$ cat config.mk
export PLATFORM = ihp-sg13g2
export DESIGN_NAME = gf_serial_host_flat
export DESIGN_NICKNAME = d
export VERILOG_FILES = /design/src/rtl/gf_serial_host_if.sv /design/src/rtl/gf_serial_host.sv /design/src/flat_wrapper.sv
export SDC_FILE = /design/constraint.sdc
export NUM_CORES = 1
export LEC_CHECK = 0
export BUFFER_PORTS_ARGS = -buffer_cell sg13g2_buf_4
export CAP_MARGIN = 20
export CELL_PAD_IN_SITES_DETAIL_PLACEMENT = 0
export CELL_PAD_IN_SITES_GLOBAL_PLACEMENT = 2
export CORE_AREA = 20 20 249 252
export DETAILED_ROUTE_END_ITERATION = 6
export DIE_AREA = 0 0 269 272
export PLACE_DENSITY = 0.91
export SLEW_MARGIN = 20
export SYNTH_ARGS = -nofsm -noshare
export SYNTH_HDL_FRONTEND = slang
export SYNTH_SLANG_ARGS = --single-unit
$ cat constraint.sdc
create_clock -name i_clk -period 1.5 [get_ports i_clk]
set_input_delay 0.075 -clock i_clk [delete_from_list [all_inputs] [get_ports i_clk]]
set_output_delay 0.075 -clock i_clk [all_outputs]
set_load 0.005 [all_outputs]
$ cat src/rtl/gf_serial_host_if.sv
// Job and result handshake bundle between a host controller and gf_serial_host.
// The master drives jobs and accepts results; the slave is the serial host itself.
interface gf_serial_host_if #(
    parameter int DATA_WIDTH = 32
);
    localparam int GRADE_W = $clog2(DATA_WIDTH) + 1;

    logic                      op_valid;
    logic                      op_ready;
    logic [GRADE_W-1:0]        op_grade;
    logic [DATA_WIDTH:0]       op_poly;
    logic [2*DATA_WIDTH-1:0]   op_reduc;
    logic                      res_valid;
    logic                      res_ready;
    logic [DATA_WIDTH-1:0]     res_data;

    modport master (
        output op_valid, op_grade, op_poly, op_reduc, res_ready,
        input  op_ready, res_valid, res_data
    );

    modport slave (
        input  op_valid, op_grade, op_poly, op_reduc, res_ready,
        output op_ready, res_valid, res_data
    );
endinterface

$ cat src/rtl/gf_serial_host.sv
// Host-side serial driver for the serialised GF reduction wrapper: shifts one job
// out MSB-first on three lines, pulses enable, then shifts the W-bit result back in.
//
// state      | meaning
// -----------+-------------------------------------------------------------
// ST_IDLE    | waiting for a job, op_ready high
// ST_SHIFT   | 2W cycles, one bit per line per cycle, MSB first
// ST_EXEC    | single-cycle enable pulse to the wrapper
// ST_WAIT    | RESULT_LATENCY cycles of wrapper latency
// ST_CAPTURE | W cycles sampling i_serial_in into the result register
// ST_DONE    | result presented until res_ready
module gf_serial_host #(
    parameter int DATA_WIDTH     = 32,
    parameter int RESULT_LATENCY = 2
) (
    input  logic                 i_clk,
    input  logic                 i_reset,
    gf_serial_host_if.slave      bus,
    output logic                 o_grade_out,
    output logic                 o_poly_red_out,
    output logic                 o_red_out,
    output logic                 o_enable_out,
    input  logic                 i_serial_in,
    output logic                 o_busy
);
    localparam int W  = DATA_WIDTH;
    localparam int XW = 2 * W;
    localparam int CW = $clog2(XW) + 1;
    localparam int LW = (RESULT_LATENCY > 1) ? $clog2(RESULT_LATENCY) : 1;

    localparam logic [CW-1:0] SHIFT_LAST = CW'(XW - 1);
    localparam logic [CW-1:0] CAP_LAST   = CW'(W - 1);
    localparam logic [LW-1:0] WAIT_LOAD  = (RESULT_LATENCY > 0) ? LW'(RESULT_LATENCY - 1) : '0;

    typedef enum logic [2:0] {
        ST_IDLE,
        ST_SHIFT,
        ST_EXEC,
        ST_WAIT,
        ST_CAPTURE,
        ST_DONE
    } state_t;

    state_t          r_state;
    logic [XW-1:0]   r_grade_sr;
    logic [XW-1:0]   r_poly_sr;
    logic [XW-1:0]   r_red_sr;
    logic [CW-1:0]   r_bit_cnt;
    logic [LW-1:0]   r_wait_cnt;
    logic [W-1:0]    r_res;
    logic            r_op_ready;
    logic            r_busy;
    logic            r_res_valid;
    logic            r_enable;

    logic            w_accept;

    assign w_accept = bus.op_valid & r_op_ready;

    // The shift registers empty themselves with zero fill, so their MSBs are the
    // serial lines directly and read 0 everywhere outside SHIFT.
    assign o_grade_out    = r_grade_sr[XW-1];
    assign o_poly_red_out = r_poly_sr[XW-1];
    assign o_red_out      = r_red_sr[XW-1];
    assign o_enable_out   = r_enable;
    assign o_busy         = r_busy;
    assign bus.op_ready   = r_op_ready;
    assign bus.res_valid  = r_res_valid;
    assign bus.res_data   = r_res;

    always_ff @(posedge i_clk) begin
        if (i_reset) begin
            r_state     <= ST_IDLE;
            r_grade_sr  <= '0;
            r_poly_sr   <= '0;
            r_red_sr    <= '0;
            r_bit_cnt   <= '0;
            r_wait_cnt  <= '0;
            r_res       <= '0;
            r_op_ready  <= 1'b1;
            r_busy      <= 1'b0;
            r_res_valid <= 1'b0;
            r_enable    <= 1'b0;
        end else begin
            case (r_state)
                ST_IDLE: begin
                    if (w_accept) begin
                        r_grade_sr <= XW'(bus.op_grade);
                        r_poly_sr  <= XW'(bus.op_poly);
                        r_red_sr   <= bus.op_reduc;
                        r_bit_cnt  <= '0;
                        r_op_ready <= 1'b0;
                        r_busy     <= 1'b1;
                        r_state    <= ST_SHIFT;
                    end
                end
                ST_SHIFT: begin
                    r_grade_sr <= {r_grade_sr[XW-2:0], 1'b0};
                    r_poly_sr  <= {r_poly_sr[XW-2:0], 1'b0};
                    r_red_sr   <= {r_red_sr[XW-2:0], 1'b0};
                    if (r_bit_cnt == SHIFT_LAST) begin
                        r_bit_cnt <= '0;
                        r_enable  <= 1'b1;
                        r_state   <= ST_EXEC;
                    end else begin
                        r_bit_cnt <= r_bit_cnt + 1'b1;
                    end
                end
                ST_EXEC: begin
                    r_enable   <= 1'b0;
                    r_bit_cnt  <= '0;
                    r_wait_cnt <= WAIT_LOAD;
                    r_state    <= (RESULT_LATENCY == 0) ? ST_CAPTURE : ST_WAIT;
                end
                ST_WAIT: begin
                    if (r_wait_cnt == '0) begin
                        r_state <= ST_CAPTURE;
                    end else begin
                        r_wait_cnt <= r_wait_cnt - 1'b1;
                    end
                end
                ST_CAPTURE: begin
                    r_res <= {r_res[W-2:0], i_serial_in};
                    if (r_bit_cnt == CAP_LAST) begin
                        r_bit_cnt   <= '0;
                        r_res_valid <= 1'b1;
                        r_state     <= ST_DONE;
                    end else begin
                        r_bit_cnt <= r_bit_cnt + 1'b1;
                    end
                end
                ST_DONE: begin
                    if (bus.res_ready) begin
                        r_res_valid <= 1'b0;
                        r_op_ready  <= 1'b1;
                        r_busy      <= 1'b0;
                        r_state     <= ST_IDLE;
                    end
                end
                default: begin
                    r_state <= ST_IDLE;
                end
            endcase
        end
    end
endmodule

$ cat src/flat_wrapper.sv
// flat-port wrapper written by rule: the top's interface ports become plain ports
module gf_serial_host_flat 
#(
    parameter int DATA_WIDTH     = 32,
    parameter int RESULT_LATENCY = 2
)
  (i_clk, i_reset, o_grade_out, o_poly_red_out, o_red_out, o_enable_out, i_serial_in, o_busy, bus_op_valid, bus_op_grade, bus_op_poly, bus_op_reduc, bus_res_ready, bus_op_ready, bus_res_valid, bus_res_data);
  gf_serial_host_if #(.DATA_WIDTH(DATA_WIDTH)) bus_i ();
  input  logic i_clk;
  input  logic i_reset;
  output logic o_grade_out;
  output logic o_poly_red_out;
  output logic o_red_out;
  output logic o_enable_out;
  input  logic i_serial_in;
  output logic o_busy;
  input wire logic [$bits(bus_i.op_valid)-1:0] bus_op_valid;
  input wire logic [$bits(bus_i.op_grade)-1:0] bus_op_grade;
  input wire logic [$bits(bus_i.op_poly)-1:0] bus_op_poly;
  input wire logic [$bits(bus_i.op_reduc)-1:0] bus_op_reduc;
  input wire logic [$bits(bus_i.res_ready)-1:0] bus_res_ready;
  output wire logic [$bits(bus_i.op_ready)-1:0] bus_op_ready;
  output wire logic [$bits(bus_i.res_valid)-1:0] bus_res_valid;
  output wire logic [$bits(bus_i.res_data)-1:0] bus_res_data;
  assign bus_i.op_valid = bus_op_valid;
  assign bus_i.op_grade = bus_op_grade;
  assign bus_i.op_poly = bus_op_poly;
  assign bus_i.op_reduc = bus_op_reduc;
  assign bus_i.res_ready = bus_res_ready;
  assign bus_op_ready = bus_i.op_ready;
  assign bus_res_valid = bus_i.res_valid;
  assign bus_res_data = bus_i.res_data;
  gf_serial_host #(.DATA_WIDTH(DATA_WIDTH), .RESULT_LATENCY(RESULT_LATENCY)) u_core (.i_clk(i_clk), .i_reset(i_reset), .bus(bus_i), .o_grade_out(o_grade_out), .o_poly_red_out(o_poly_red_out), .o_red_out(o_red_out), .o_enable_out(o_enable_out), .i_serial_in(i_serial_in), .o_busy(o_busy));
endmodule
== Word level (Yosys, flattened, before mapping) ==
Cells that the tools add are included.
Cells by class
  add/sub/neg operators: 2
  equal/unequal tests: 12
  mux-type cells: 28
  bitwise operators: 1
  reduce and logical (&&, ||, !) cells: 13
Operators by type and width (count)
  $pmux W64 S2: 3
  $mux W64: 3
  $pmux W7 S4: 1
  $mux W7: 3
  $pmux W3 S6: 1
  $mux W3: 5
  $pmux W1 S2: 5
  $reduce_bool A2 Y1: 5
  $add A7 B1 Y7 const B: 1
  $eq A7 B5 Y1 const B: 1
  $eq A7 B6 Y1 const B: 1
  $mux W1: 7
  $eq A3 B2 Y1 const B: 2
  $eq A3 B3 Y1 const B: 2
  $ne A2 B1 Y1 const B: 3
  $reduce_and A2 Y1: 3
  $reduce_and A3 Y1: 2
  $reduce_and A5 Y1: 1
  $ne A2 B2 Y1 const B: 2
  $reduce_bool A4 Y1: 1
  $eq A3 B1 Y1 const B: 1
  $logic_not A3 Y1: 1
  $and A1 B1 Y1: 1
  $sub A1 B1 Y1 const B: 1
Storage, ports and cells
  register bits after elaboration: 239
  input bits: 108
  output and inout bits: 39
  word-level logic and storage cells: 67

== Longest topological paths before layout ==
  depth after elaboration: 3
  gate-level depth with buffers: 8
  mapped depth without buffers: 4

== Least setup slack after synthesis ==
No wires, ideal clock.
  path kind: register to register
  start: register u_core.r_state[2]
  end: register u_core.r_grade_sr[1]
  setup time: 0.131 ns
  arrival: 0.882 ns
  data required time: 1.369 ns
  slack: 0.487 ns
  cell stages (with the launch flop): 8
  path buffers: 4
  period minus slack after synthesis: 1.013 ns
  cell sequence: dfrbpq_1 > buf_8 > nor3_2 > and2_1 > buf_8 > buf_8 > buf_8 > a221oi_1
On the way
  cells in the longest elaborated chain, start to end: 3
  elaborated cells between the ends (all ways): 6
  those cells by class: eq/ne: 2; mux: 1; reduce/logical: 3
Ends and longest elaborated chain
  from (decl): line gf_serial_host.sv:44  | state_t r_state;
  from (signal assigned): line gf_serial_host.sv:113  | r_state <= (RESULT_LATENCY == 0) ? ST_CAPTURE : ST_WAIT;
  $logic_not A3 Y1 / $eq A3 B1 Y1 (equally long branches): line gf_serial_host.sv:85  | case (r_state)
  $ne A2 B1 Y1 (no source line) / $reduce_bool A2 Y1 (equally long branches)
  $reduce_and A2 Y1 (no source line)
  to (signal assigned): line gf_serial_host.sv:88  | r_grade_sr <= XW'(bus.op_grade);
  to (signal assigned): line gf_serial_host.sv:98  | r_grade_sr <= {r_grade_sr[XW-2:0], 1'b0};
  to (decl): line gf_serial_host.sv:45  | logic [XW-1:0] r_grade_sr;
Several ways; a longest one is shown, not always the timed one.
A chain may end at the register's enable or synchronous reset.

== Worst setup path after layout ==
  start: register u_core.r_state[1]
  end: register u_core.r_poly_sr[58]
On the way
  cells in the longest elaborated chain, start to end: 3
  elaborated cells between the ends (all ways): 6
  those cells by class: eq/ne: 2; mux: 1; reduce/logical: 3
Ends and longest elaborated chain
  $logic_not A3 Y1 / $eq A3 B1 Y1 (equally long branches): line gf_serial_host.sv:85
  $ne A2 B1 Y1 (no source line) / $reduce_bool A2 Y1 (equally long branches)
  $reduce_and A2 Y1 (no source line)
  to (signal assigned): line gf_serial_host.sv:89  | r_poly_sr <= XW'(bus.op_poly);
  to (signal assigned): line gf_serial_host.sv:99  | r_poly_sr <= {r_poly_sr[XW-2:0], 1'b0};
  to (decl): line gf_serial_host.sv:46  | logic [XW-1:0] r_poly_sr;
Several ways; a longest one is shown, not always the timed one.

==> results.toml <==
[floorplanning]
die-width_um = 269
start_util = 0.391
tap_cells = 0
dieArea_mm2 = 0.0732
fp-row-count = 60
io_pins = 147
die_h_um = 272
coreArea_mm2 = 0.0518

[hold_path]
hp-start = "bus_op_grade[5]"
holdCritPathClass = "in2reg"
holdPathStages = 3

[detailed_routing]
final_antenna_net_count = 0
drc = 0
dr_total_vias = 9322
wl_um = 38700
wl_per_cell_um = 22.1
vias_per_cell = 5.32
drt_pass1_iterations = 4
drt_iter0_markers = 454

[sta]
drv_fanout = 0
drv_slew = 0
fin_crit_sh = 0.908
clock.fmax_ghz = 0.734
rsz0062_at_grt = "false"
finalSetupViolCount = 0
min_period_ns = 1.36
tightestPinTransition_ns = 0.291
fin_skew_ns = 0.00815
timing_hold_violations_final = 0
fin_hold_ws_ns = 0.0125
slew_headroom = 0.884
tns_ns = 0

[finish]
fillers = 2868
seqCellArea_mm2 = 0.0117
mostFrequentLayoutCells = "239 x dfrbpq_1, 239 x tiehi, 207 x nand2_1"
syn_to_final_growth_pct = 34.7
diodes = 0
drive_gt1_frac = 0.128
multiInputGateArea_mm2 = 0.00645
final_nets = 1860

[yosys]
synthCells = 1172
ys.flop_type = "dfrbpq_1"
synth-compound-area-share = 0.180
syn_area_mm2 = 0.0202
synth-simple-area-share = 0.137
synth-seq-cells = 239
yosys_warnings = 1
avgSynthCellArea_um2 = 17.3
ys_seq_area_frac = 0.578
synth_cell_types = 28
synth_xor_area_frac = 0.000717
synth_mux_area_frac = 0
synth_comb_area_leader = "compound AO/OA/AOI/OAI gates"

[power_and_ir_drop]
ir_worst_vdd_v = 0.0102
pwr_density_cell_mw_per_mm2 = 575
leakage_uw = 1.71

[worst_setup_path]
cp_max_fo = 8
slowest_delay_ns = 0.23
crit_path_start_kind = "flip-flop"
rrSetupSlack_ns = 0.14
rr_startpoint = "u_core.r_state[1]"
worst-setup-path-type = "reg2reg"
cp-end-kind = "flip-flop"
required_ns = 1.65
critPathSlowestCell = "dfrbpq_1"
cp-startpoint = "u_core.r_state[1]"
path_cells = "buf_1 -> nor2b_1 -> nor2b_1 -> buf_8 -> buf_2 -> buf_1 -> nand2_1 -> a21oi_1"
cp.arrival_ns = 1.51
r2r-end = "u_core.r_poly_sr[58]"
reg2reg_depth = 8
crit_path_end = "u_core.r_poly_sr[58]"

[clock_network]
cts_buffers = 39
clock_latency_ns = 0.29
root_buffer = "buf_8"
cts_max_level = 3
cts_sinks = 239
cts_tree = "built"
path_clk_slew_ns = 0.03
cts_setup_buffers = 0
cts.path.max_buffers = 3

[grt]
grt_use_metal2 = 0.174
grt_max_degree = 9
grt_pass1_vias = 9946
metal4_usage = 0
gr-usage-metal3 = 0.111
grt_pass1_wl_um = 62200
overflow = 0
track_usage = 0.0695
antenna_found_initial = 0
busiest_layer = "Metal2"

[run]
cap_viol_max_count = 0

[placed_design]
place_congestion = 0.529
io_buffers = 146
dp_hpwl_um = 29100

[outcome]
outcome = "finished clean"
final cells by class:
| class | count | area share |
|---|---|---|
| clock buffers | 41 | 0.0610 |
| clock inverters | 1 | 0.000200 |
| inverters | 120 | 0.0240 |
| multi-input cells | 703 | 0.236 |
| flip-flops and latches | 239 | 0.429 |
| tie cells | 239 | 0.0636 |
| repair buffers | 410 | 0.185 |
worst min path at each step:
stage / to / slack (ns)
after floorplan: u_core.bus.res_data[0] / 0.18
after global placement: u_core.bus.res_data[0] / 0.25
after detailed placement: u_core.r_poly_sr[25] / 0.26
after CTS: u_core.r_red_sr[12] / 0.0004
after global routing: u_core.r_red_sr[4] / 0.003
final: u_core.r_grade_sr[5] / 0.01
synth_stat cells, drive strengths merged (2+ instances only):
master / number / area share
nand2: 208 / 0.075
nor2b: 8 / 0.0038
nand3: 95 / 0.043
nand4: 2 / 0.0011
buf: 109 / 0.071
and2: 5 / 0.0022
nor3: 6 / 0.0030
a22oi: 43 / 0.023
nor2: 9 / 0.0032
a21oi: 180 / 0.081
dfrbpq: 239 / 0.58
inv: 120 / 0.032
o21ai: 70 / 0.031
nand2b: 7 / 0.0031
a221oi: 63 / 0.045
sequential cells by signal (all words and copies together), names as in the netlist, 3 cells and up:
signal	cells
u_core.r_poly_sr	64
u_core.bus.res_data	32
u_core.r_grade_sr	64
u_core.r_bit_cnt	7
u_core.r_red_sr	64
u_core.r_state	3
logic make-up (layout without fill, tap and decap cells):
family | Yosys count | in the layout
AO/OA/AOI/OAI | 356 | 356
AND/OR/NAND/NOR | 346 | 346
flip-flops | 239 | 239
buffers and inverters | 229 | 572
other | 1 | 239
XOR/XNOR | 1 | 1
timing repair:
action / CTS / global route
gates resized for setup: 0 / 2
hold buffers: 90 / 1
setup endpoints to repair: 0 / 98
hold endpoints to repair: 90 / 1
worst max-delay path: cells and delay by family, from the launching register on:
kind / cells / cell delay, ns
buffers and inverters: 4 / 0.57
AOI/OAI and AO/OA: 1 / 0.08
DFF: 1 / 0.23
and+or+nand+nor: 3 / 0.35
layer usage:
layer	share of wire	wire, um
Metal4	0.011	422
Metal3	0.44	17200
Metal5	0.0019	74
Metal2	0.54	21000
where the power goes:
part | total [uW] | internal (uW) | switching, uW
clock | 5370 | 3540 | 1830
combinational | 1210 | 555 | 655
sequential | 9090 | 9000 | 97.6
metrics by stage:
step           cells  power (uW)  instance area [um^2]  worst slack (ns)   util
2_1_floorplan   1410        9880                 22000             0.487      -
3_3_place_gp    1620       10200                 24100            0.0607  0.465
3_5_place_dp    1620       10200                 24100            0.0502  0.465
4_1_cts         1752       15800                 27300            0.0372  0.526
5_1_grt         1753       16100                 27300           0.00421  0.526
6_report        1753       15700                 27300             0.138  0.526
Power figures use the tool's default switching activity.
